==> src/rtl/key_event_if.sv <==
// Event consumer port: valid/ready handshake carrying the head {code, type}.
// Master drives the event, slave returns ready.
interface key_event_if #(
    parameter int N = 16
);
    localparam int CW = $clog2(N);

    logic          ev_valid;
    logic          ev_ready;
    logic [CW-1:0] ev_code;
    logic [1:0]    ev_type;

    modport master (output ev_valid, ev_code, ev_type, input ev_ready);
    modport slave  (input ev_valid, ev_code, ev_type, output ev_ready);
endinterface

==> src/rtl/key_event_queue.sv <==
// Button edges and auto-repeat ticks to a FWFT event queue.
// Latency: edge to ev_valid 2 cycles on an idle, empty queue.
// Backpressure: a full queue holds edges as per-button pending flags; merges set overflow.
module key_event_queue #(
    parameter int N             = 16,
    parameter int FIFO_DEPTH    = 8,
    parameter int REPEAT_DELAY  = 50_000_000,
    parameter int REPEAT_PERIOD = 10_000_000,
    parameter int CNT_WIDTH     = 27
) (
    input  logic         clk,
    input  logic         rst_n,
    input  logic [N-1:0] btn,
    input  logic [N-1:0] repeat_en,
    output logic         overflow,
    input  logic         ovf_clr,
    key_event_if.master  ev
);
    localparam int CW = $clog2(N);
    localparam int AW = $clog2(FIFO_DEPTH);
    localparam logic [1:0] EV_PRESS = 2'b00;
    localparam logic [1:0] EV_REL   = 2'b01;
    localparam logic [1:0] EV_REP   = 2'b10;
    localparam logic [CNT_WIDTH-1:0] DELAY_LOAD  = CNT_WIDTH'(REPEAT_DELAY - 1);
    localparam logic [CNT_WIDTH-1:0] PERIOD_LOAD = CNT_WIDTH'(REPEAT_PERIOD - 1);

    typedef enum logic [1:0] {ST_IDLE, ST_DELAY, ST_REPEAT} state_e;
    typedef struct packed {
        logic [CW-1:0] code;
        logic [1:0]    typ;
    } ev_t;

    logic [N-1:0]         btn_prev_q;
    logic [N-1:0]         pend_press_q, pend_press_d;
    logic [N-1:0]         pend_rel_q, pend_rel_d;
    logic                 pend_rep_q, pend_rep_d;
    logic                 ovf_q, ovf_d;
    state_e               state_q, state_d;
    logic [CNT_WIDTH-1:0] timer_q, timer_d;
    logic [CW-1:0]        tgt_q, tgt_d;
    logic [AW-1:0]        wr_ptr_q, rd_ptr_q;
    logic [AW:0]          cnt_q, cnt_d;
    ev_t                  mem [FIFO_DEPTH];

    logic [N-1:0]  rise, fall, rep_start, clr_press, clr_rel;
    logic          clr_rep, tick, cancel, merge;
    logic          valid, full, pop, room, push;
    logic          sel_found, start_found;
    logic [CW-1:0] sel_idx, start_idx;
    ev_t           push_ev, head;

    assign rise      = btn & ~btn_prev_q;
    assign fall      = ~btn & btn_prev_q;
    assign rep_start = rise & repeat_en;

    assign valid = (cnt_q != '0);
    assign full  = (cnt_q == (AW+1)'(FIFO_DEPTH));
    assign pop   = valid & ev.ev_ready;
    assign room  = ~full | pop;

    always_comb begin
        sel_found   = 1'b0;
        sel_idx     = '0;
        start_found = 1'b0;
        start_idx   = '0;
        for (int i = N - 1; i >= 0; i--) begin
            if (pend_press_q[i] | pend_rel_q[i]) begin
                sel_found = 1'b1;
                sel_idx   = CW'(i);
            end
            if (rep_start[i]) begin
                start_found = 1'b1;
                start_idx   = CW'(i);
            end
        end
    end

    // Lowest index wins, press before release; the repeat flag only gets leftover slots.
    always_comb begin
        push      = 1'b0;
        push_ev   = '0;
        clr_press = '0;
        clr_rel   = '0;
        clr_rep   = 1'b0;
        if (room) begin
            if (sel_found) begin
                push         = 1'b1;
                push_ev.code = sel_idx;
                if (pend_press_q[sel_idx]) begin
                    push_ev.typ        = EV_PRESS;
                    clr_press[sel_idx] = 1'b1;
                end else begin
                    push_ev.typ      = EV_REL;
                    clr_rel[sel_idx] = 1'b1;
                end
            end else if (pend_rep_q) begin
                push         = 1'b1;
                push_ev.code = tgt_q;
                push_ev.typ  = EV_REP;
                clr_rep      = 1'b1;
            end
        end
    end

    // An edge landing on a flag being drained in the same cycle is a fresh event, not a merge.
    assign pend_press_d = (pend_press_q & ~clr_press) | rise;
    assign pend_rel_d   = (pend_rel_q & ~clr_rel) | fall;
    assign merge        = (|(rise & pend_press_q & ~clr_press)) | (|(fall & pend_rel_q & ~clr_rel));
    assign ovf_d        = merge | (ovf_q & ~ovf_clr);
    assign pend_rep_d   = cancel ? 1'b0 : ((pend_rep_q & ~clr_rep) | tick);

    always_comb begin
        state_d = state_q;
        timer_d = timer_q;
        tgt_d   = tgt_q;
        tick    = 1'b0;
        cancel  = 1'b0;
        if (start_found) begin
            state_d = ST_DELAY;
            timer_d = DELAY_LOAD;
            tgt_d   = start_idx;
            cancel  = 1'b1;
        end else if (state_q != ST_IDLE) begin
            if (fall[tgt_q] | ~repeat_en[tgt_q]) begin
                state_d = ST_IDLE;
                cancel  = 1'b1;
            end else if (timer_q == '0) begin
                tick    = 1'b1;
                timer_d = PERIOD_LOAD;
                state_d = ST_REPEAT;
            end else begin
                timer_d = timer_q - 1'b1;
            end
        end
    end

    assign cnt_d = cnt_q + (AW+1)'(push) - (AW+1)'(pop);

    always_ff @(posedge clk or negedge rst_n) begin
        if (!rst_n) begin
            btn_prev_q   <= '0;
            pend_press_q <= '0;
            pend_rel_q   <= '0;
            pend_rep_q   <= 1'b0;
            ovf_q        <= 1'b0;
            state_q      <= ST_IDLE;
            timer_q      <= '0;
            tgt_q        <= '0;
            wr_ptr_q     <= '0;
            rd_ptr_q     <= '0;
            cnt_q        <= '0;
        end else begin
            btn_prev_q   <= btn;
            pend_press_q <= pend_press_d;
            pend_rel_q   <= pend_rel_d;
            pend_rep_q   <= pend_rep_d;
            ovf_q        <= ovf_d;
            state_q      <= state_d;
            timer_q      <= timer_d;
            tgt_q        <= tgt_d;
            cnt_q        <= cnt_d;
            if (push) wr_ptr_q <= wr_ptr_q + 1'b1;
            if (pop)  rd_ptr_q <= rd_ptr_q + 1'b1;
        end
    end

    always_ff @(posedge clk) begin
        if (push) mem[wr_ptr_q] <= push_ev;
    end

    assign head        = mem[rd_ptr_q];
    assign ev.ev_valid = valid;
    assign ev.ev_code  = valid ? head.code : '0;
    assign ev.ev_type  = valid ? head.typ : '0;
    assign overflow    = ovf_q;
endmodule

==> src/flat_wrapper.sv <==
// flat-port wrapper written by rule: the top's interface ports become plain ports
module key_event_queue_flat 
#(
    parameter int N             = 16,
    parameter int FIFO_DEPTH    = 8,
    parameter int REPEAT_DELAY  = 50_000_000,
    parameter int REPEAT_PERIOD = 10_000_000,
    parameter int CNT_WIDTH     = 27
)
  (clk, rst_n, btn, repeat_en, overflow, ovf_clr, ev_ev_valid, ev_ev_code, ev_ev_type, ev_ev_ready);
  key_event_if #(.N(N)) ev_i ();
  input  logic clk;
  input  logic rst_n;
  input  logic [N-1:0] btn;
  input  logic [N-1:0] repeat_en;
  output logic overflow;
  input  logic ovf_clr;
  output wire logic [$bits(ev_i.ev_valid)-1:0] ev_ev_valid;
  output wire logic [$bits(ev_i.ev_code)-1:0] ev_ev_code;
  output wire logic [$bits(ev_i.ev_type)-1:0] ev_ev_type;
  input wire logic [$bits(ev_i.ev_ready)-1:0] ev_ev_ready;
  assign ev_ev_valid = ev_i.ev_valid;
  assign ev_ev_code = ev_i.ev_code;
  assign ev_ev_type = ev_i.ev_type;
  assign ev_i.ev_ready = ev_ev_ready;
  key_event_queue #(.N(N), .FIFO_DEPTH(FIFO_DEPTH), .REPEAT_DELAY(REPEAT_DELAY), .REPEAT_PERIOD(REPEAT_PERIOD), .CNT_WIDTH(CNT_WIDTH)) u_core (.clk(clk), .rst_n(rst_n), .btn(btn), .repeat_en(repeat_en), .overflow(overflow), .ovf_clr(ovf_clr), .ev(ev_i));
endmodule
==> config.mk <==
export PLATFORM = asap7
export DESIGN_NAME = key_event_queue_flat
export DESIGN_NICKNAME = d
export VERILOG_FILES = /design/src/rtl/key_event_if.sv /design/src/rtl/key_event_queue.sv /design/src/flat_wrapper.sv
export SDC_FILE = /design/constraint.sdc
export NUM_CORES = 1
export LEC_CHECK = 0
export ABC_AREA = 1
export BUFFER_PORTS_ARGS = -buffer_cell BUFx2_ASAP7_75t_R
export CORE_UTILIZATION = 45
export CORNER = WC
export CTS_CLUSTER_DIAMETER = 20
export DETAILED_ROUTE_END_ITERATION = 8
export PLACE_DENSITY = 0.66
export SKIP_CTS_REPAIR_TIMING = 1
export SLEW_MARGIN = 25
export SYNTH_ARGS = -nofsm -noshare
export SYNTH_HDL_FRONTEND = slang
export SYNTH_SLANG_ARGS = --single-unit
export TNS_END_PERCENT = 100
==> constraint.sdc <==
# times in ps, capacitances in fF
create_clock -name clk -period 685 [get_ports clk]
set_input_delay 137 -clock clk [delete_from_list [all_inputs] [get_ports clk]]
set_output_delay 137 -clock clk [all_outputs]
set_load 0.5 [all_outputs]
==> asap7_excerpts/config.mk <==
# Excerpt of asap7/config.mk
# The design's config.mk overrides what is set with ?=.
export DONT_USE_CELLS          = *x1p*_ASAP7* *xp*_ASAP7*
export DONT_USE_CELLS          += SDF* ICG*
export PLACE_DENSITY ?= 0.60
export MIN_ROUTING_LAYER       ?= M2
export MIN_CLK_ROUTING_LAYER   ?= M4
export MAX_ROUTING_LAYER       ?= M7
==> asap7_excerpts/tech.lef <==
# Excerpt of asap7/lef/asap7_tech_1x_201209.lef
LAYER M2
  TYPE ROUTING ;
  DIRECTION HORIZONTAL ;
  WIDTH 0.018 ;
  PITCH 0.045 0.036 ;
END M2
LAYER M3
  TYPE ROUTING ;
  DIRECTION VERTICAL ;
  PITCH 0.036 ;
  WIDTH 0.018 ;
END M3
LAYER M4
  TYPE ROUTING ;
  DIRECTION HORIZONTAL ;
  PITCH 0.048 ;
  WIDTH 0.024 ;
END M4
LAYER M5
  TYPE ROUTING ;
  DIRECTION VERTICAL ;
  PITCH 0.048 ;
  WIDTH 0.024 ;
END M5
LAYER M6
  TYPE ROUTING ;
  DIRECTION HORIZONTAL ;
  PITCH 0.064 ;
  WIDTH 0.032 ;
END M6
LAYER M7
  TYPE ROUTING ;
  DIRECTION VERTICAL ;
  PITCH 0.064 ;
  WIDTH 0.032 ;
  TYPE ROUTING ;
  DIRECTION VERTICAL ;
END M7
# Excerpt of asap7/lef/asap7sc7p5t_28_R_1x_220121a.lef
SITE asap7sc7p5t
  CLASS CORE ;
  SIZE 0.054 BY 0.270 ;
END asap7sc7p5t
==> asap7_excerpts/setRC.tcl <==
# Excerpt of asap7/setRC.tcl
# kohm/um and fF/um, for estimates until the routed wires are extracted.
set_layer_rc -layer M2 -resistance 4.62311E-02 -capacitance 1.84542E-01
set_layer_rc -layer M3 -resistance 3.63251E-02 -capacitance 1.53955E-01
set_layer_rc -layer M4 -resistance 2.03083E-02 -capacitance 1.89434E-01
set_layer_rc -layer M5 -resistance 1.93005E-02 -capacitance 1.71593E-01
set_layer_rc -layer M6 -resistance 1.18619E-02 -capacitance 1.76146E-01
set_layer_rc -layer M7 -resistance 1.25311E-02 -capacitance 1.47030E-01
set_wire_rc -signal -resistance 3.23151E-02 -capacitance 1.73323E-01
set_wire_rc -clock -resistance 5.13971E-02 -capacitance 1.44549E-01
==> asap7_excerpts/cells.lib <==
/* An excerpt, not the whole library; the values are those that the flow read. It holds, for a
   selection of cell families, the type with the most total area after synthesis of the first run.
   Some cells of the worst setup path after layout of the first run are included. Delay tables are
   given for some arcs of that path, cut to the rows and columns near its slews and loads. Further
   tables are examples, with their first few index points only. All files have the units and
   conditions of the first. Other cells, attributes and tables are omitted. */
/* asap7/lib/NLDM/asap7sc7p5t_AO_RVT_SS_nldm_211120.lib.gz */
library (asap7sc7p5t_AO_RVT_SS_nldm_211120) {
  delay_model : table_lookup;
  capacitive_load_unit (1,ff);
  leakage_power_unit : "1pW";
  time_unit : "1ps";
  voltage_unit : "1V";
  nom_temperature : 100;
  nom_voltage : 0.63;
  operating_conditions (PVT_0P63V_100C) {
    process : 1;
    temperature : 100;
    voltage : 0.63;
  }
  lu_table_template (delay_template_7x7_x1) {
    variable_1 : input_net_transition;
    variable_2 : total_output_net_capacitance;
  }
  cell (AOI21x1_ASAP7_75t_R) {
    area : 0.11664;
    leakage_power () {
      value : 1808.77;
    }
    pin (Y) {
      direction : output;
      function : "(!A1 * !B) + (!A2 * !B)";
      timing () {
        related_pin : "A2";
        timing_sense : negative_unate;
        timing_type : combinational;
        cell_rise (delay_template_7x7_x1) {
          index_1 ("20, 40");
          index_2 ("0.72, 1.44, 2.88");
          values ( \
            "18.8221, 23.4439, 32.6812", \
            "22.8421, 28.1972, 37.7186" \
          );
        }
      }
    }
    pin (A1) {
      direction : input;
      capacitance : 1.02945;
      rise_capacitance : 1.02081;
      fall_capacitance : 1.02945;
    }
    pin (A2) {
      direction : input;
      capacitance : 0.885352;
      rise_capacitance : 0.885352;
      fall_capacitance : 0.883103;
    }
    pin (B) {
      direction : input;
      capacitance : 1.06635;
      rise_capacitance : 1.06635;
      fall_capacitance : 1.06424;
    }
  }
}
/* asap7/lib/NLDM/asap7sc7p5t_INVBUF_RVT_SS_nldm_220122.lib.gz */
library (asap7sc7p5t_INVBUF_RVT_SS_nldm_211120) {
  lu_table_template (delay_template_7x7_x1) {
    variable_1 : input_net_transition;
    variable_2 : total_output_net_capacitance;
  }
  cell (BUFx6f_ASAP7_75t_R) {
    area : 0.1458;
    pin (Y) {
      direction : output;
      function : "A";
      timing () {
        related_pin : "A";
        timing_sense : positive_unate;
        timing_type : combinational;
        cell_rise (delay_template_7x7_x1) {
          index_1 ("80, 160, 320");
          index_2 ("2.88, 5.76");
          values ( \
            "41.9632, 45.89", \
            "55.0518, 59.2984", \
            "72.2747, 77.3622" \
          );
        }
      }
    }
    pin (A) {
      direction : input;
      capacitance : 1.11924;
      rise_capacitance : 1.11924;
      fall_capacitance : 1.11802;
    }
  }
}
/* asap7/lib/NLDM/asap7sc7p5t_OA_RVT_SS_nldm_211120.lib.gz */
library (asap7sc7p5t_OA_RVT_SS_nldm_211120) {
  lu_table_template (delay_template_7x7_x1) {
    variable_1 : input_net_transition;
    variable_2 : total_output_net_capacitance;
  }
  cell (OAI21x1_ASAP7_75t_R) {
    area : 0.11664;
    leakage_power () {
      value : 1909.21;
    }
    pin (Y) {
      direction : output;
      function : "(!A1 * !A2) + (!B)";
      timing () {
        related_pin : "A1";
        timing_sense : negative_unate;
        timing_type : combinational;
        cell_fall (delay_template_7x7_x1) {
          index_1 ("10, 20, 40");
          index_2 ("1.44, 2.88");
          values ( \
            "15.3365, 21.7456", \
            "17.9204, 24.3574", \
            "22.0894, 29.4123" \
          );
        }
      }
    }
    pin (A1) {
      direction : input;
      capacitance : 1.02824;
      rise_capacitance : 1.02824;
      fall_capacitance : 1.01848;
    }
    pin (A2) {
      direction : input;
      capacitance : 0.874367;
      rise_capacitance : 0.874367;
      fall_capacitance : 0.872499;
    }
    pin (B) {
      direction : input;
      capacitance : 1.16756;
      rise_capacitance : 1.16664;
      fall_capacitance : 1.16756;
    }
  }
}
/* asap7/lib/NLDM/asap7sc7p5t_SEQ_RVT_SS_nldm_220123.lib */
library (asap7sc7p5t_SEQ_RVT_SS_nldm_220123) {
  lu_table_template (delay_template_7x7) {
    variable_1 : input_net_transition;
    variable_2 : total_output_net_capacitance;
  }
  power_lut_template (passive_power_template_7x1) {
    variable_1 : input_transition_time;
  }
  cell (DFFASRHQNx1_ASAP7_75t_R) {
    area : 0.37908;
    leakage_power () {
      value : 4004.39;
    }
    pin (QN) {
      direction : output;
      function : "IQN";
      timing () {
        related_pin : "CLK";
        timing_sense : non_unate;
        timing_type : rising_edge;
        cell_fall (delay_template_7x7) {
          index_1 ("20, 40");
          index_2 ("0.72, 1.44");
          values ( \
            "85.879, 95.2297", \
            "92.7843, 102.134" \
          );
        }
      }
    }
    pin (CLK) {
      direction : input;
      capacitance : 0.433982;
      rise_capacitance : 0.433982;
      fall_capacitance : 0.433396;
      internal_power () {
        when : "(!D * !RESETN * !SETN * !QN)";
        rise_power (passive_power_template_7x1) {
          index_1 ("5, 10");
          values ( \
            "0.212268, 0.210696" \
          );
        }
      }
    }
    pin (D) {
      direction : input;
      capacitance : 0.527811;
      rise_capacitance : 0.527811;
      fall_capacitance : 0.521693;
    }
    pin (RESETN) {
      direction : input;
      capacitance : 0.704025;
      rise_capacitance : 0.704025;
      fall_capacitance : 0.701066;
    }
    pin (SETN) {
      direction : input;
      capacitance : 1.02641;
      rise_capacitance : 1.02641;
      fall_capacitance : 1.0259;
    }
    ff (IQN,IQNN) {
      clear : "!SETN";
      clocked_on : "CLK";
      next_state : "!D";
      preset : "!RESETN";
    }
  }
}
/* asap7/lib/NLDM/asap7sc7p5t_SIMPLE_RVT_SS_nldm_211120.lib.gz */
library (asap7sc7p5t_SIMPLE_RVT_SS_nldm_211120) {
  lu_table_template (delay_template_7x7_x1) {
    variable_1 : input_net_transition;
    variable_2 : total_output_net_capacitance;
  }
  cell (AND2x2_ASAP7_75t_R) {
    area : 0.08748;
    leakage_power () {
      value : 2258.46;
    }
    pin (Y) {
      direction : output;
      function : "(A * B)";
      timing () {
        related_pin : "B";
        timing_sense : positive_unate;
        timing_type : combinational;
        cell_fall (delay_template_7x7_x1) {
          index_1 ("40, 80");
          index_2 ("1.44, 2.88, 5.76");
          values ( \
            "40.9098, 45.5245, 53.4123", \
            "52.0512, 57.0897, 65.2995" \
          );
        }
      }
    }
    pin (A) {
      direction : input;
      capacitance : 0.447496;
      rise_capacitance : 0.447496;
      fall_capacitance : 0.437154;
    }
    pin (B) {
      direction : input;
      capacitance : 0.490388;
      rise_capacitance : 0.489888;
      fall_capacitance : 0.490388;
    }
  }
  cell (NOR2x1_ASAP7_75t_R) {
    area : 0.08748;
    leakage_power () {
      value : 1352.53;
    }
    pin (Y) {
      direction : output;
      function : "(!A * !B)";
    }
    pin (A) {
      direction : input;
      capacitance : 0.940205;
      rise_capacitance : 0.913092;
      fall_capacitance : 0.940205;
    }
    pin (B) {
      direction : input;
      capacitance : 0.955654;
      rise_capacitance : 0.955654;
      fall_capacitance : 0.953931;
    }
  }
  cell (NOR3x1_ASAP7_75t_R) {
    area : 0.16038;
    pin (Y) {
      direction : output;
      function : "(!A * !B * !C)";
      timing () {
        related_pin : "B";
        timing_sense : negative_unate;
        timing_type : combinational;
        cell_fall (delay_template_7x7_x1) {
          index_1 ("20, 40, 80, 160");
          index_2 ("0.72, 1.44, 2.88, 5.76");
          values ( \
            "19.6017, 23.2629, 30.4807, 44.7168", \
            "26.3265, 30.6084, 38.2149, 52.3979", \
            "36.0938, 42.0527, 51.9829, 67.6754", \
            "50.4826, 58.5274, 71.9754, 93.5565" \
          );
        }
      }
    }
    pin (A) {
      direction : input;
      capacitance : 1.23665;
      rise_capacitance : 1.23665;
      fall_capacitance : 1.23195;
    }
    pin (B) {
      direction : input;
      capacitance : 1.19875;
      rise_capacitance : 1.16281;
      fall_capacitance : 1.19875;
    }
    pin (C) {
      direction : input;
      capacitance : 1.15363;
      rise_capacitance : 1.11065;
      fall_capacitance : 1.15363;
    }
  }
}
Yosys cells after proc, flatten, opt, wreduce, memory -nomap -nowiden --
Memory sizes are Yosys's and may differ from the RTL's. Index checks and enable logic that the tools add are counted.
Cells by class: $add $sub $neg 5, multiply operators 0, div/mod/pow operators 0, magnitude comparators 3, equality and inequality tests 2, shift-type cells 0, mux-type cells 107, bitwise operators 43, reductions and logical operators 10
Operator list (count):
- $and A16 B16 Y16 | 9
- $mux W4 | 33
- $mux W27 | 4
- $mux W16 | 6
- $not A16 Y16 | 4
- $mux W1 | 52
- $or A16 B16 Y16 | 2
- $reduce_or A16 Y1 | 2
- $logic_not A27 Y1 | 1
- $sub A27 B1 Y27 const B | 1
- $or A1 B1 Y1 | 21
- $mux W6 | 3
- $bmux W1 S4 | 3
- $lt A4 B5 Y1 const B | 2
- $mux W2 | 5
- $add A3 B1 Y3 const B | 2
- $add A4 B1 Y4 | 1
- $demux W1 S4 | 1
- $eq A4 B4 Y1 const B | 1
- $ge A4 B1 Y1 const B | 1
- $not A1 Y1 | 4
- $reduce_and A2 Y1 | 2
- $reduce_bool A2 Y1 | 2
- $reduce_bool A4 Y1 | 1
- other kinds (5) | 7
Storage, ports and cells: register bits 93, latch bits 0, RAM bits 48, memory bits (read-only) 0, input port bits 36, output and inout bits 8, logic and storage cells 182, memories kept 1
Memory list:
- u_core.mem | depth 8, bits a word 6, read ports 1, clocked after memory_dff 0, write ports 1, line key_event_queue.sv:43 | ev_t mem [FIFO_DEPTH];

Logic depth before layout (Yosys ltp) --
Gate-level depths: netlist of the first run.
depth after elaboration 29, mapped depth 22, depth with buffers taken out 21

Worst setup path after synthesis of the first run --
Ideal clock, no wire load.
path kind register -> register, start point reg u_core.pend_press_q[15], end point reg u_core.ovf_q, in the netlist u_core.overflow, library setup time 38.2 ps, arrival time 678.3 ps, data required time 646.8 ps, slack -31.4 ps, cell stages (with the launch flop) 22, buffers on the path 2, period minus slack after synthesis 716.4 ps, cells stage by stage DFFASRHQNx1 -> NAND2x1 -> AOI21x1 -> OAI21x1 -> AOI21x1 -> OAI21x1 -> AOI21x1 -> OAI21x1 -> AOI21x1 -> BUFx3 -> OAI21x1 -> AOI21x1 -> OAI21x1 -> NAND2x1 -> BUFx2 -> OAI21x1 -> NAND3x1 -> NAND2x1 -> NOR2x1 -> NAND2x1 -> NOR2x1 -> NAND3x1
On the way: cells in the longest elaborated chain, start to end 29, elaborated cells on any way between the ends 55, those cells by class order compare: 2; mux: 42; bitwise: 8; reduce/logical: 3
Ends and longest elaborated chain:
- from (decl) | line key_event_queue.sv:34 | logic [N-1:0] pend_press_q, pend_press_d;
- from (signal assigned) | line key_event_queue.sv:154 | pend_press_q <= pend_press_d;
- $or A1 B1 Y1 | line key_event_queue.sv:67 | if (pend_press_q[i] | pend_rel_q[i]) begin
- $mux W4 (16 in series) | line key_event_queue.sv:67
- $lt A4 B5 Y1 (implied by the code) / $ge A4 B1 Y1 (equally long branches) | line key_event_queue.sv:91, key_event_queue.sv:94
- $logic_and A1 B1 Y1 (implied by the code) | line key_event_queue.sv:91, key_event_queue.sv:94
- $mux W1 (implied by the code) | line key_event_queue.sv:91, key_event_queue.sv:94
- $demux W1 S4 | line key_event_queue.sv:91, key_event_queue.sv:94
- $mux W16 | line key_event_queue.sv:89 | if (pend_press_q[sel_idx]) begin
- $mux W16 | line key_event_queue.sv:86 | if (sel_found) begin
- $mux W16 | line key_event_queue.sv:85 | if (room) begin
- $not A16 Y16 | line key_event_queue.sv:108 | assign merge = (|(rise & pend_press_q & ~clr_press)) | (|(fall & pend_rel_q & ~clr_rel));
- $and A16 B16 Y16 | line key_event_queue.sv:108
- $reduce_or A16 Y1 | line key_event_queue.sv:108
- $or A1 B1 Y1 (*) | line key_event_queue.sv:108
- $or A1 B1 Y1 (*) | line key_event_queue.sv:109 | assign ovf_d = merge | (ovf_q & ~ovf_clr);
- named net u_core.ovf_d | line key_event_queue.sv:37 | logic ovf_q, ovf_d;
- to (signal assigned) | line key_event_queue.sv:157 | ovf_q <= ovf_d;
- to (decl) | line key_event_queue.sv:37
Mark *: on every way through the listed nets, which the timed path passes. The rest lies on a longest branch. The select of a mux whose other input is x is not followed. A chain may end at the register's enable or synchronous reset.

Final worst setup path of the first run --
start point reg u_core.pend_rel_q[14], end point reg u_core.ovf_q, in the netlist u_core.overflow
On the way: cells in the longest elaborated chain, start to end 28, elaborated cells on any way between the ends 53, those cells by class order compare: 2; mux: 40; bitwise: 8; reduce/logical: 3
Ends and longest elaborated chain:
- from (decl) | line key_event_queue.sv:35 | logic [N-1:0] pend_rel_q, pend_rel_d;
- from (signal assigned) | line key_event_queue.sv:155 | pend_rel_q <= pend_rel_d;
- $or A1 B1 Y1 | line key_event_queue.sv:67
- $mux W4 (15 in series) | line key_event_queue.sv:67
- $lt A4 B5 Y1 (implied by the code) / $ge A4 B1 Y1 (equally long branches) | line key_event_queue.sv:91, key_event_queue.sv:94
- $logic_and A1 B1 Y1 (implied by the code) | line key_event_queue.sv:91, key_event_queue.sv:94
- $mux W1 (implied by the code) | line key_event_queue.sv:91, key_event_queue.sv:94
- $demux W1 S4 | line key_event_queue.sv:91, key_event_queue.sv:94
- $mux W16 | line key_event_queue.sv:89
- $mux W16 | line key_event_queue.sv:86
- $mux W16 | line key_event_queue.sv:85
- $not A16 Y16 | line key_event_queue.sv:108
- $and A16 B16 Y16 | line key_event_queue.sv:108
- $reduce_or A16 Y1 | line key_event_queue.sv:108
- $or A1 B1 Y1 (*) | line key_event_queue.sv:108
- $or A1 B1 Y1 (*) | line key_event_queue.sv:109
- named net u_core.ovf_d | line key_event_queue.sv:37
Marked as above.

The excerpt's cells in the synthesized netlist of the first run --
Cells by type:
- DFFASRHQNx1 | count 93, area 35.254 um^2
- AOI21x1 | count 75, area 8.748 um^2
- AND2x2 | count 89, area 7.786 um^2
- NOR2x1 | count 83, area 7.261 um^2
- OAI21x1 | count 55, area 6.415 um^2
- NOR3x1 | count 7, area 1.123 um^2
- BUFx6f | count 2, area 0.292 um^2
- types not in the excerpt (30) | count 552, area 59.034 um^2
- total | count 956, area 125.913 um^2

Slew, load and delay along the final worst setup path of the first run --
With extracted wires. A load is pins plus wire; the timer also models wire resistance, so a delay can differ from the table's value at that load.
Launch: path kind register -> register, clock arrival at the launching flip-flop 127.0 ps
Arcs:
- DFFASRHQNx1 | pins CLK -> QN, edges rise -> fall, input wire delay 0.0 ps, input transition 25.4 ps, fanout 2, load 1.15 fF, arc delay 93.3 ps
- AND2x2 | pins B -> Y, edges fall -> fall, input wire delay 0.1 ps, input transition 40.4 ps, fanout 1, load 1.27 fF, arc delay 40.4 ps
- AOI21x1 | pins A1 -> Y, edges fall -> rise, input wire delay 0.2 ps, input transition 14.8 ps, fanout 1, load 1.05 fF, arc delay 19.1 ps
- OAI21x1 | pins A2 -> Y, edges rise -> fall, input wire delay 0.1 ps, input transition 30.3 ps, fanout 1, load 0.94 fF, arc delay 18.0 ps
- AOI21x1 | pins A2 -> Y, edges fall -> rise, input wire delay 0.1 ps, input transition 22.3 ps, fanout 1, load 1.05 fF, arc delay 21.4 ps
- OAI21x1 | pins A2 -> Y, edges rise -> fall, input wire delay 0.1 ps, input transition 27.0 ps, fanout 1, load 1.00 fF, arc delay 17.7 ps
- AOI21x1 | pins A2 -> Y, edges fall -> rise, input wire delay 0.1 ps, input transition 21.7 ps, fanout 1, load 1.08 fF, arc delay 21.5 ps
- OAI21x1 | pins A2 -> Y, edges rise -> fall, input wire delay 0.1 ps, input transition 27.3 ps, fanout 1, load 1.14 fF, arc delay 18.4 ps
- AOI21x1 | pins A1 -> Y, edges fall -> rise, input wire delay 0.1 ps, input transition 22.6 ps, fanout 5, load 5.70 fF, arc delay 50.8 ps
- BUFx6f | pins A -> Y, edges rise -> rise, input wire delay 0.5 ps, input transition 93.0 ps, fanout 5, load 5.19 fF, arc delay 47.1 ps
- OAI21x1 | pins A1 -> Y, edges rise -> fall, input wire delay 0.7 ps, input transition 21.7 ps, fanout 2, load 1.74 fF, arc delay 19.6 ps
- AOI21x1 | pins A2 -> Y, edges fall -> rise, input wire delay 0.1 ps, input transition 33.6 ps, fanout 1, load 1.29 fF, arc delay 25.6 ps
- OAI21x1 | pins A1 -> Y, edges rise -> fall, input wire delay 0.1 ps, input transition 32.2 ps, fanout 1, load 2.11 fF, arc delay 23.6 ps
- NAND2x2 | pins B -> Y, edges fall -> rise, input wire delay 0.2 ps, input transition 30.3 ps, fanout 3, load 4.46 fF, arc delay 31.1 ps
- NOR3x1 | pins B -> Y, edges rise -> fall, input wire delay 0.9 ps, input transition 44.8 ps, fanout 2, load 2.34 fF, arc delay 36.8 ps
- BUFx6f | pins A -> Y, edges fall -> fall, input wire delay 0.3 ps, input transition 48.0 ps, fanout 10, load 9.84 fF, arc delay 44.2 ps
- AOI21x1 | pins A2 -> Y, edges fall -> rise, input wire delay 2.0 ps, input transition 27.3 ps, fanout 2, load 2.04 fF, arc delay 29.0 ps
- AOI22x1 | pins B1 -> Y, edges rise -> fall, input wire delay 0.4 ps, input transition 49.2 ps, fanout 1, load 1.16 fF, arc delay 24.9 ps
- NAND2x1 | pins A -> Y, edges fall -> rise, input wire delay 0.1 ps, input transition 33.9 ps, fanout 1, load 1.01 fF, arc delay 27.1 ps
- NOR2x1 | pins A -> Y, edges rise -> fall, input wire delay 0.1 ps, input transition 28.9 ps, fanout 1, load 1.09 fF, arc delay 22.3 ps
- NAND3x1 | pins C -> Y, edges fall -> rise, input wire delay 0.0 ps, input transition 21.9 ps, fanout 1, load 0.60 fF, arc delay 25.6 ps
At the end point: arrival time 790.9 ps, data required time 778.1 ps, slack -12.7 ps

==> out/qor.txt, run 1 <==
Run status: complete, but fails checks
Failing checks: negative setup slack
Async SR Flop Fraction: 66.0%
Die span in x: 18.7 um
Worst setup EP type: register
Worst R2R Start: u_core.pend_rel_q[14]
Yosys warning count: 1
Max VDD drop: 0.00434 V
I/O pin total: 44
Critical path arrival: 791 ps
Slowest cell on crit path: DFFASRHQNx1
Clock buffer depth: 2
Netlist cell types: 37
Reg-to-reg slack, setup: -13 ps
Via density: 6.92
Placed Area: 142 um2
Gr ovfl total: 0
Largest net degree at the start of global routing: 64
Pwr Density: 5710 nW/um2
WHS: 12.7 ps
Root Buffer: BUFx4
ANT cells: 0
DR WL/cell: 2.04 um
Worst path cell trace: AND2x2, AOI21x1, OAI21x1, AOI21x1, OAI21x1, AOI21x1, OAI21x1, AOI21x1, BUFx6f, OAI21x1, AOI21x1, OAI21x1, NAND2x2, NOR3x1, BUFx6f, AOI21x1, AOI22x1, NAND2x1, NOR2x1, NAND3x1
Die area: 351 um2
Hold WC Path Type: input port to register
TritonCTS clock tree: done
Initial Util: 45.8%
DR vias: 9154
H-tree depth: 4
Placed cell count: 1278
Cell mode on critical path: AOI21x1
Setup Viol. Count Final: 1
Multi-input gate area: 69.3 um2
Worst EP required: 778 ps
DP Worst Slack: -10.4 ps
Final WL: 2700 um
Routability cong.: 0.611
Crit share post-route: 102%
RSZ-0062 raised after global routing: true
Final worst path period need: 698 ps
CTS buffer count: 17
Share of layout cells above drive strength 1: 30.3%
Register area share after synthesis: 39.1%
FF-to-FF path depth: 20
Worst min-delay path startpoint: btn[10]
Crit-path max cell delay: 93 ps
DRC Markers: 0
Fmax: 1.43 GHz
Final Max Slew Viols: 0
Syn Std Cell Area: 126 um2
DP HPWL: 2100 um
Max cap viols: 0
Crit-path max FO: 10
Iteration-0 DRC Markers: 149
First-pass GRT wire length: 4220 um
Setup Crit Path Kind: register to register
Post-route ant nets: 0
I/O Buffers: 43
Worst path bufs/invs: 2
Die H: 18.7 um
Avg Cell Area, Syn: 0.132 um2
Slew @ Worst Pin: 162 ps
Reg area: 49.3 um2
Clock Latency Late Sink: 128 ps
Layout Cells excl Fill: 1322
Fin area: 150 um2
Clock sinks: 141
Core Area: 275 um2
First-pass DRT Iterations: 3
Synth Flop Type: DFFASRHQNx1
Vias in the first global route: 8291
GRT Util Overall: 9.62%
Worst path top cell family by delay: compound AO/OA/AOI/OAI gates
Syn-to-layout area delta: 19.5%
Worst Hold Path EP: u_core.btn_prev_q[10]
Relative slew slack: 49.2%
Clock slew at reported path FFs: 25 ps
Cell count after synthesis: 956
Lkg Pwr: 1680 nW
Flops & latches, synth: 141
Clk_skew: 8.89 ps
Cell count of the worst hold path: 1
Row count: 61
Slack of the critical path: -12.7 ps
# nets final: 1224
Reg-to-reg endpoint: u_core.overflow
CP Launch Type: register
Final Hold Vio Count: 0
Fillers: 1490
## Yosys cell counts (all sizes together), types with 2 or more instances
cell	number	area (um2)
INV	121	5.29
DFFASRHQN	93	35.3
AND2	89	7.79
AO21	89	7.79
NOR2	84	7.41
AOI21	75	8.75
NAND2	56	4.96
OAI21	55	6.42
DFFHQN	48	14.0
AND3	46	4.16
OA21	37	3.78
BUF	33	2.61
NAND3	24	3.85
OR3	19	1.66
OR2	16	1.40
AOI22	12	1.75
XOR2	12	1.92
NOR3	10	2.00
AO32	8	0.933
AOI221	6	1.22
OA211	6	0.700
OAI22	6	0.875
AO22	3	0.394
AO221	2	0.292
## worst max-delay path by stage
stage                     cells past startpoint                     from  slack [ps]         endpoint
after floorplan                              21  u_core.pend_press_q[15]         -31  u_core.overflow
final                                        20    u_core.pend_rel_q[14]         -13  u_core.overflow
after global placement                       20    u_core.pend_rel_q[12]         -10  u_core.overflow
after CTS                                    22    u_core.pend_rel_q[13]         -16  u_core.overflow
after detailed placement                     19    u_core.pend_rel_q[12]         -10  u_core.overflow
after global routing                         21    u_core.pend_rel_q[15]         -39  u_core.overflow
## worst register-to-register path: stages (launching register included)
cell	delay [ps]
DFFASRHQNx1	93
AND2x2	41
AOI21x1	19
OAI21x1	18
AOI21x1	22
OAI21x1	18
AOI21x1	22
OAI21x1	19
AOI21x1	51
BUFx6f	48
OAI21x1	20
AOI21x1	26
OAI21x1	24
NAND2x2	31
NOR3x1	38
BUFx6f	45
AOI21x1	31
AOI22x1	25
NAND2x1	27
NOR2x1	22
NAND3x1	26
## through the flow
| stage | setup TNS, ps | power, W | utilization [%] |
|---|---|---|---|
| after global routing | -38.8 | 0.000889 | 54.7 |
| after floorplan | -31.4 | 0.000572 | - |
| after CTS | -16.0 | 0.000857 | 54.0 |
| after global placement | -10.3 | 0.000639 | 51.7 |
| after detailed placement | -10.4 | 0.000641 | 51.7 |
| final | -12.7 | 0.000859 | 54.7 |
## kinds of logic after synthesis
| kind of cell | Yosys count | synth area share, % |
|---|---|---|
| XOR/XNOR | 13 | 1.66 |
| flip-flops | 141 | 39.1 |
| buffers and inverters | 154 | 6.28 |
| AND/OR/NAND/NOR | 347 | 26.6 |
| AO/OA/AOI/OAI | 299 | 26.1 |
| adder cells (fa/ha/maj) | 1 | 0.162 |
| other | 1 | 0.0347 |
## registers in the layout, indices dropped and copies added (netlist names)
register / count
u_core.mem: 48
u_core.rd_ptr_q: 3
u_core.pend_rel_q: 16
u_core.state_q: 2
u_core.wr_ptr_q: 3
u_core.cnt_q: 4
u_core.btn_prev_q: 16
u_core.pend_rep_q: 1
u_core.tgt_q: 4
u_core.timer_q: 27
u_core.overflow: 1
u_core.pend_press_q: 16
## area by class of cell
cell class,count,share of cell area (%)
well taps,122,2.37
inverters,121,3.54
multi-input cells,660,46.1
clock buffers,22,3.38
flip-flops and latches,141,32.7
clock inverters,10,0.960
repair buffers,153,8.23
tie cells,93,2.70
## cell usage in the layout, fill, tap and decap left out, types with 4 or more instances in the layout
cell type	count
AND2x2	88
AND3x1	43
AO21x1	89
AO32x1	8
AOI21x1	75
AOI221x1	6
AOI22x1	12
BUFx10	18
BUFx2	136
BUFx3	4
BUFx6f	9
DFFASRHQNx1	93
DFFHQNx1	48
INVx1	119
INVx5	5
NAND2x1	52
NAND2x2	4
NAND3x1	22
NOR2x1	82
NOR3x1	7
OA211x2	6
OA21x2	37
OAI21x1	55
OAI22x1	6
OR2x2	16
OR3x1	19
TIEHIx1	93
XOR2x2	12
## power breakdown
part	switching, W	internal (W)	leakage, nW
Clock	0.0000863	0.000132	125
Sequential	0.0000307	0.000242	393
Combinational	0.000191	0.000176	1160
## metal layers
metal | wire length (um) | track usage [%] | share of wire [%] | vias up
M7 | 0 | 0 | 0 | -
M6 | 0 | 0 | 0 | 0
M5 | 28 | 1.41 | 1.0 | 0
M4 | 263 | 2.82 | 9.7 | 33
M3 | 1270 | 18.2 | 47 | 452
M2 | 1140 | 24.8 | 42 | 5119
M1 | - | - | - | 3550
(Power assumes the default switching activity.)
==> inputs of run 2 (changes only) <==
--- a/config.mk
+++ b/config.mk
@@ -5,15 +5,15 @@
 export SDC_FILE = /design/constraint.sdc
 export NUM_CORES = 1
 export LEC_CHECK = 0
-export ABC_AREA = 1
 export BUFFER_PORTS_ARGS = -buffer_cell BUFx2_ASAP7_75t_R
 export CORE_UTILIZATION = 45
 export CORNER = WC
 export CTS_CLUSTER_DIAMETER = 20
 export DETAILED_ROUTE_END_ITERATION = 8
+export MAX_ROUTING_LAYER = M5
 export PLACE_DENSITY = 0.66
 export SKIP_CTS_REPAIR_TIMING = 1
-export SLEW_MARGIN = 25
+export SLEW_MARGIN = 20
 export SYNTH_ARGS = -nofsm -noshare
 export SYNTH_HDL_FRONTEND = slang
 export SYNTH_SLANG_ARGS = --single-unit
==> out/qor.txt, run 2 <==
GRT Util Overall: 12.7% (was 9.62%)
Fillers: 1326 (was 1490)
Synth top area share: 30.1% (was 28.0%)
Layout Cells excl Fill: 1239 (was 1322)
Synth Flop Type: DFFASRHQNx1 (unchanged)
Crit-path max FO: 7 (was 10)
Final WL: 2650 um (was 2700 um)
Cell mode on critical path: OR4x1 (was AOI21x1)
Root Buffer: BUFx4 (unchanged)
Final Max Slew Viols: 0 (unchanged)
Routability cong.: 0.672 (was 0.611)
# nets final: 1145 (was 1224)
Psw: 0.000294 W (was 0.000308 W)
Share of layout cells above drive strength 1: 35.6% (was 30.3%)
Power share of the clock group: 22.4% (was 25.4%)
Slowest cell on crit path: DFFASRHQNx1 (unchanged)
First-pass GRT wire length: 4080 um (was 4220 um)
Top Registers: u_core.mem (48), u_core.timer_q (27) (unchanged)
Register area share after synthesis: 42.0% (was 39.1%)
Final Hold Vio Count: 0 (unchanged)
Cell count after synthesis: 870 (was 956)
Crit-path max cell delay: 103 ps (was 93 ps)
Final worst path period need: 746 ps (was 698 ps)
Pint: 0.000554 W (was 0.000550 W)
DR WL/cell: 2.14 um (was 2.04 um)
Max cap viols: 0 (unchanged)
Row count: 59 (was 61)
Iteration-0 DRC Markers: 215 (was 149)
Core Area: 256 um2 (was 275 um2)
Vias in the first global route: 7874 (was 8291)
Comb pwr share: 42.4% (was 42.8%)
WHS: 11.0 ps (was 12.7 ps)
Syn Std Cell Area: 117 um2 (was 126 um2)
Via density: 7.32 (was 6.92)
Relative slew slack: 46.5% (was 49.2%)
DP HPWL: 1940 um (was 2100 um)
Die span in x: 18.1 um (was 18.7 um)
Most common cell after layout, fill and taps aside: BUFx2 (unchanged)
Lkg Pwr: 1560 nW (was 1680 nW)
Initial Util: 45.8% (about the same)
RSZ-0062 raised after global routing: true (unchanged)
Flops & latches, synth: 141 (unchanged)
Largest reg by FF count: u_core.mem (unchanged)
Largest area contributor in the netlist: DFFASRHQNx1 (unchanged)
Sequential Power Share: 35.2% (was 31.8%)
Most frequent cells in the layout: 148 x BUFx2, 125 x NAND2x1, 93 x DFFASRHQNx1, 93 x TIEHIx1, 85 x INVx1 (was 136 x BUFx2, 119 x INVx1, 93 x DFFASRHQNx1, 93 x TIEHIx1, 89 x AO21x1)
Clk_skew: 11.8 ps (was 8.89 ps)
DRC Markers: 0 (unchanged)
Gr ovfl total: 0 (unchanged)
Slack of the critical path: -61.5 ps (was -12.7 ps)
Run status: complete, but fails checks (unchanged)
DP Worst Slack: -44.0 ps (was -10.4 ps)
Yosys warning count: 1 (unchanged)
I/O pin total: 44 (unchanged)
Setup Crit Path Kind: register to register (unchanged)
H-tree depth: 4 (unchanged)
Multi-input gate area: 62.6 um2 (was 69.3 um2)
Synth top cells by count: 126 x NAND2x1, 93 x DFFASRHQNx1, 85 x INVx1 (was 121 x INVx1, 93 x DFFASRHQNx1, 89 x AND2x2, 89 x AO21x1, 83 x NOR2x1)
Switching Share: 34.6% (was 35.8%)
Async SR Flop Fraction: 66.0% (unchanged)
Worst setup EP type: register (unchanged)
Worst path cell trace: AND4x1, OR4x1, OA211x2, OAI21x1, NOR2x1, AO22x2, OA22x2, AO21x1, AND4x1, OR4x1, OR5x1, OR4x1 (was AND2x2, AOI21x1, OAI21x1, AOI21x1, OAI21x1, AOI21x1, OAI21x1, AOI21x1, BUFx6f, OAI21x1, AOI21x1, OAI21x1, NAND2x2, NOR3x1, BUFx6f, AOI21x1, AOI22x1, NAND2x1, NOR2x1, NAND3x1)
I/O Buffers: 43 (unchanged)
Crit share post-route: 109% (was 102%)
Placed cell count: 1194 (was 1278)
Hold WC Path Type: input port to async pin (was input port to register)
Pwr Density: 5980 nW/um2 (was 5710 nW/um2)
Post-route ant nets: 0 (unchanged)
TritonCTS clock tree: done (unchanged)
DR vias: 9074 (was 9154)
Largest net degree at the start of global routing: 61 (was 64)
Worst EP required: 798 ps (was 778 ps)
Clock sinks: 141 (unchanged)
CTS buffer count: 17 (unchanged)
Failing checks: negative setup slack (unchanged)
Slew @ Worst Pin: 171 ps (was 162 ps)
Max FFs per register: 48 (unchanged)
ANT cells: 0 (unchanged)
Clock Latency Late Sink: 129 ps (was 128 ps)
Die area: 329 um2 (was 351 um2)
Top cells by area, synth: DFFASRHQNx1 30%, DFFHQNx1 12%, NAND2x1 9.4% (was DFFASRHQNx1 28%, DFFHQNx1 11%, AOI21x1 6.9%)
CP Launch Type: register (unchanged)
Fmax: 1.34 GHz (was 1.43 GHz)
Netlist cell types: 38 (was 37)
Syn-to-layout area delta: 21.2% (was 19.5%)
Avg Cell Area, Syn: 0.135 um2 (was 0.132 um2)
Critical path arrival: 860 ps (was 791 ps)
First-pass DRT Iterations: 4 (was 3)
Setup Viol. Count Final: 3 (was 1)
Reg area: 49.3 um2 (unchanged)
Clock buffer depth: 2 (unchanged)
Clock slew at reported path FFs: 27 ps (was 25 ps)
Max VDD drop: 0.00431 V (was 0.00434 V)
Die H: 18.1 um (was 18.7 um)
Most frequent cell after synthesis: NAND2x1 (was INVx1)
[run 2: cell count changes after synthesis, moves of 38 or more]
cell     delta
NAND2x1    +71
AOI21x1    -68
NOR2x1     -65
AND2x2     -52
AO21x1     -44
OAI21x1    -38
[run 2: cell type report]
| type | count | area share [%] |
|---|---|---|
| Clock buffer | 19 | 2.66 |
| Tap cell | 118 | 2.42 |
| Clock inverter | 13 | 1.91 |
| Sequential cell | 141 | 34.6 |
| Tie cell | 93 | 2.86 |
| Multi-Input combinational cell | 608 | 44.0 |
| Timing Repair Buffer | 162 | 8.85 |
| Inverter | 85 | 2.62 |
[run 2: path summary, 6_finish.rpt]
check | startpoint | end | slack, ps | cells past startpoint
max | u_core.pend_press_q[8] | u_core.overflow | -61 | 12
min | rst_n | u_core.btn_prev_q[8] | 11 | 1
max reg2reg | u_core.pend_press_q[8] | u_core.overflow | -61 | 12
min reg2reg | u_core.state_q[1] | u_core.state_q[1] | 84 | 1
max in group asynchronous | rst_n | u_core.timer_q[16] | 537 | 3
min in group clk | btn[7] | u_core.btn_prev_q[7] | 17 | 1
[run 2: cell families (layout without fill, tap and decap cells)]
kind of cell / after synthesis / in the layout / share of synthesized area (%)
other: 1 / 93 / 0.0373
XOR/XNOR: 23 / 23 / 3.14
AND/OR/NAND/NOR: 356 / 356 / 27.5
flip-flops: 141 / 141 / 42.0
adder cells (fa/ha/maj): 1 / 1 / 0.174
AO/OA/AOI/OAI: 226 / 228 / 21.5
buffers and inverters: 122 / 279 / 5.64
[run 2: stage by stage]
step | total power, W | area, um2 | setup TNS, ps | util [%]
floorplan | 0.000596 | 122 | -54.2 | -
global placement | 0.000656 | 134 | -39.0 | 52.2
detailed placement | 0.000657 | 134 | -46.0 | 52.2
CTS | 0.000847 | 140 | -70.5 | 54.7
global route | 0.000881 | 142 | -89.1 | 55.5
finish | 0.000850 | 142 | -64.1 | 55.5
[run 2: power by group through the flow]
stage | registers [W] | clock network, W | logic [W]
2_1_floorplan | 0.000301 | 0 | 0.000295
3_3_place_gp | 0.000304 | 0 | 0.000352
3_5_place_dp | 0.000304 | 0 | 0.000353
4_1_cts | 0.000300 | 0.000193 | 0.000355
5_1_grt | 0.000303 | 0.000199 | 0.000379
6_report | 0.000299 | 0.000191 | 0.000360
[run 2: critical path: cells and delay by family (launching register included)]
kind	cells	cell delay [ps]
AO/OA/AOI/OAI	5	267
flip-flops	1	103
AND/OR/NAND/NOR	7	360
[run 2: routing by layer]
layer,up-vias,track usage [%],routed length [um]
M7,-,-,0
M1,3446,-,-
M2,5066,24.8,1070
M4,43,2.77,271
M5,0,1.91,38
M3,519,18.4,1260
M6,0,-,0
==> inputs of run 3 (changes only) <==
--- a/config.mk
+++ b/config.mk
@@ -5,6 +5,7 @@
 export SDC_FILE = /design/constraint.sdc
 export NUM_CORES = 1
 export LEC_CHECK = 0
+export ABC_AREA = 1
 export BUFFER_PORTS_ARGS = -buffer_cell BUFx2_ASAP7_75t_R
 export CORE_UTILIZATION = 45
 export CORNER = WC
==> constraint.sdc (replaced) <==
# times in ps, capacitances in fF
create_clock -name clk -period 685 [get_ports clk]
set_input_delay 102.75 -clock clk [delete_from_list [all_inputs] [get_ports clk]]
set_output_delay 102.75 -clock clk [all_outputs]
set_load 0.5 [all_outputs]
==> out/qor.txt, run 3 (synthesized netlist as in run 1, its figures left out) <==
TritonCTS clock tree: done (unchanged)
Crit-path max cell delay: 104 ps (was 103 ps)
Layout Cells excl Fill: 1347 (was 1239)
Reg area: 49.3 um2 (unchanged)
GRT Util Overall: 12.6% (was 12.7%)
Largest net degree at the start of global routing: 62 (was 61)
Setup Viol. Count Final: 1 (was 3)
Slowest cell on crit path: DFFASRHQNx1 (unchanged)
M4 WL: 230 um (was 271 um)
DR vias: 9288 (was 9074)
DRT M2 WL: 1180 um (was 1070 um)
Fmax: 1.41 GHz (was 1.34 GHz)
Die H: 18.7 um (was 18.1 um)
Max VDD drop: 0.00414 V (was 0.00431 V)
Syn-to-layout area delta: 21.7% (was 21.2%)
Max cap viols: 0 (unchanged)
Wire length on M3: 1300 um (was 1260 um)
Top Registers: u_core.mem (48), u_core.timer_q (27) (unchanged)
Share of layout cells above drive strength 1: 31.3% (was 35.6%)
Slack of the critical path: -24.0 ps (was -61.5 ps)
Max FFs per register: 48 (unchanged)
Iteration-0 DRC Markers: 164 (was 215)
Placed cell count: 1282 (was 1194)
Gr ovfl total: 0 (unchanged)
Worst min-delay path startpoint: btn[7]
DRC Markers: 0 (unchanged)
Vias in the first global route: 8305 (was 7874)
Slew @ Worst Pin: 175 ps (was 171 ps)
Fillers: 1465 (was 1326)
Worst setup EP type: register (unchanged)
DP Worst Slack: -12.7 ps (was -44.0 ps)
CP Launch Point: u_core.pend_press_q[12] (was u_core.pend_press_q[8])
DP HPWL: 2130 um (was 1940 um)
Routability cong.: 0.657 (was 0.672)
Final WL: 2740 um (was 2650 um)
RSZ-0062 raised after global routing: true (unchanged)
Clk_skew: 9.60 ps (was 11.8 ps)
Run status: complete, but fails checks (unchanged)
Die area: 351 um2 (was 329 um2)
DR WL/cell: 2.04 um (was 2.14 um)
Critical path arrival: 800 ps (was 860 ps)
Clock slew at reported path FFs: 25 ps (was 27 ps)
Via density: 6.90 (was 7.32)
Setup Crit Path Kind: register to register (unchanged)
Largest reg by FF count: u_core.mem (unchanged)
Final Max Slew Viols: 0 (unchanged)
First-pass GRT wire length: 4270 um (was 4080 um)
Most frequent cells in the layout: 155 x BUFx2, 121 x INVx1, 93 x DFFASRHQNx1, 93 x TIEHIx1 (was 148 x BUFx2, 125 x NAND2x1, 93 x DFFASRHQNx1, 93 x TIEHIx1, 85 x INVx1)
ANT cells: 0 (unchanged)
Clock buffer depth: 2 (unchanged)
Clock sinks: 141 (unchanged)
Crit share post-route: 104% (was 109%)
Failing checks: negative setup slack (unchanged)
I/O Buffers: 43 (unchanged)
CTS buffer count: 17 (unchanged)
Worst EP required: 776 ps (was 798 ps)
Root Buffer: BUFx4 (unchanged)
Final Hold Vio Count: 0 (unchanged)
Core Area: 275 um2 (was 256 um2)
Worst path cell trace: NAND2x1, INVx1, AOI21x1, OAI21x1, AOI21x1, OAI21x1, AOI21x1, OAI21x1, BUFx6f, AOI21x1, AOI21x1, INVx1, NOR2x1, OAI21x1, NOR3x1, BUFx6f, AOI21x1, AOI22x1, NAND2x1, NOR2x1, NAND3x1 (was AND4x1, OR4x1, OA211x2, OAI21x1, NOR2x1, AO22x2, OA22x2, AO21x1, AND4x1, OR4x1, OR5x1, OR4x1)
Most common cell after layout, fill and taps aside: BUFx2 (unchanged)
Die span in x: 18.7 um (was 18.1 um)
Crit-path max FO: 10 (was 7)
Row count: 61 (was 59)
Cell mode on critical path: AOI21x1 (was OR4x1)
First-pass DRT Iterations: 3 (was 4)
Final worst path period need: 709 ps (was 746 ps)
I/O pin total: 44 (unchanged)
Worst R2R Start: u_core.pend_press_q[12] (was u_core.pend_press_q[8])
Hold WC Path Type: input port to register (was input port to async pin)
Post-route ant nets: 0 (unchanged)
Multi-input gate area: 69.1 um2 (was 62.6 um2)
Pwr Density: 5710 nW/um2 (was 5980 nW/um2)
Relative slew slack: 45.3% (was 46.5%)
# nets final: 1249 (was 1145)
Initial Util: 45.8% (about the same)
Clock Latency Late Sink: 126 ps (was 129 ps)
H-tree depth: 4 (unchanged)
Lkg Pwr: 1720 nW (was 1560 nW)
CP Launch Type: register (unchanged)
## run 3: power by group
group          switching [W]  leakage (nW)  internal [W]
clock              0.0000902           134      0.000140
sequential         0.0000308           393      0.000242
combinational       0.000192          1190      0.000178
## run 3: worst paths after layout
kind	cells after the start	end	slack (ps)
worst max register to register	21	u_core.overflow	-24
worst max-delay path	21	u_core.overflow	-24
worst min-delay path	2	u_core.btn_prev_q[7]	7
min in group asynchronous	3	u_core.btn_prev_q[14]	30
worst min register to register	1	u_core.mem[1][4]	76
max in group asynchronous	5	u_core.wr_ptr_q[2]	503
## run 3: layout make-up
type,instances,area share (%)
Timing Repair Buffer,178,9.38
Sequential cell,141,32.1
Tie cell,93,2.66
Inverter,121,3.45
Multi-Input combinational cell,660,45.1
Tap cell,122,2.32
Clock buffer,22,3.47
Clock inverter,10,1.44
## run 3: routing by layer
layer	global-route usage [%]	share of wire (%)	up-vias
M7	-	0	-
M6	-	0	0
M5	1.66	1.3	0
M4	2.00	8.4	40
M3	18.4	47	448
M2	25.3	43	5200
M1	-	-	3600
## run 3: stage by stage
step	utilization (%)	area [um2]	hold slack (ps)	power [W]	setup TNS, ps
final	55.7	153	7.10	0.000875	-24.0
after global placement	51.8	142	75.8	0.000640	-2.69
after detailed placement	51.8	142	76.6	0.000642	-12.7
after floorplan	-	130	74.0	0.000572	-31.4
after global routing	55.7	153	1.47	0.000905	-48.5
after CTS	54.5	150	-25.1	0.000870	-19.4
## run 3: critical path: cells and delay by family, from the launching register on
family,cells,cell delay [ps]
AOI/OAI and AO/OA,11,259
buffers and inverters,4,123
DFF,1,104
and+or+nand+nor,6,182
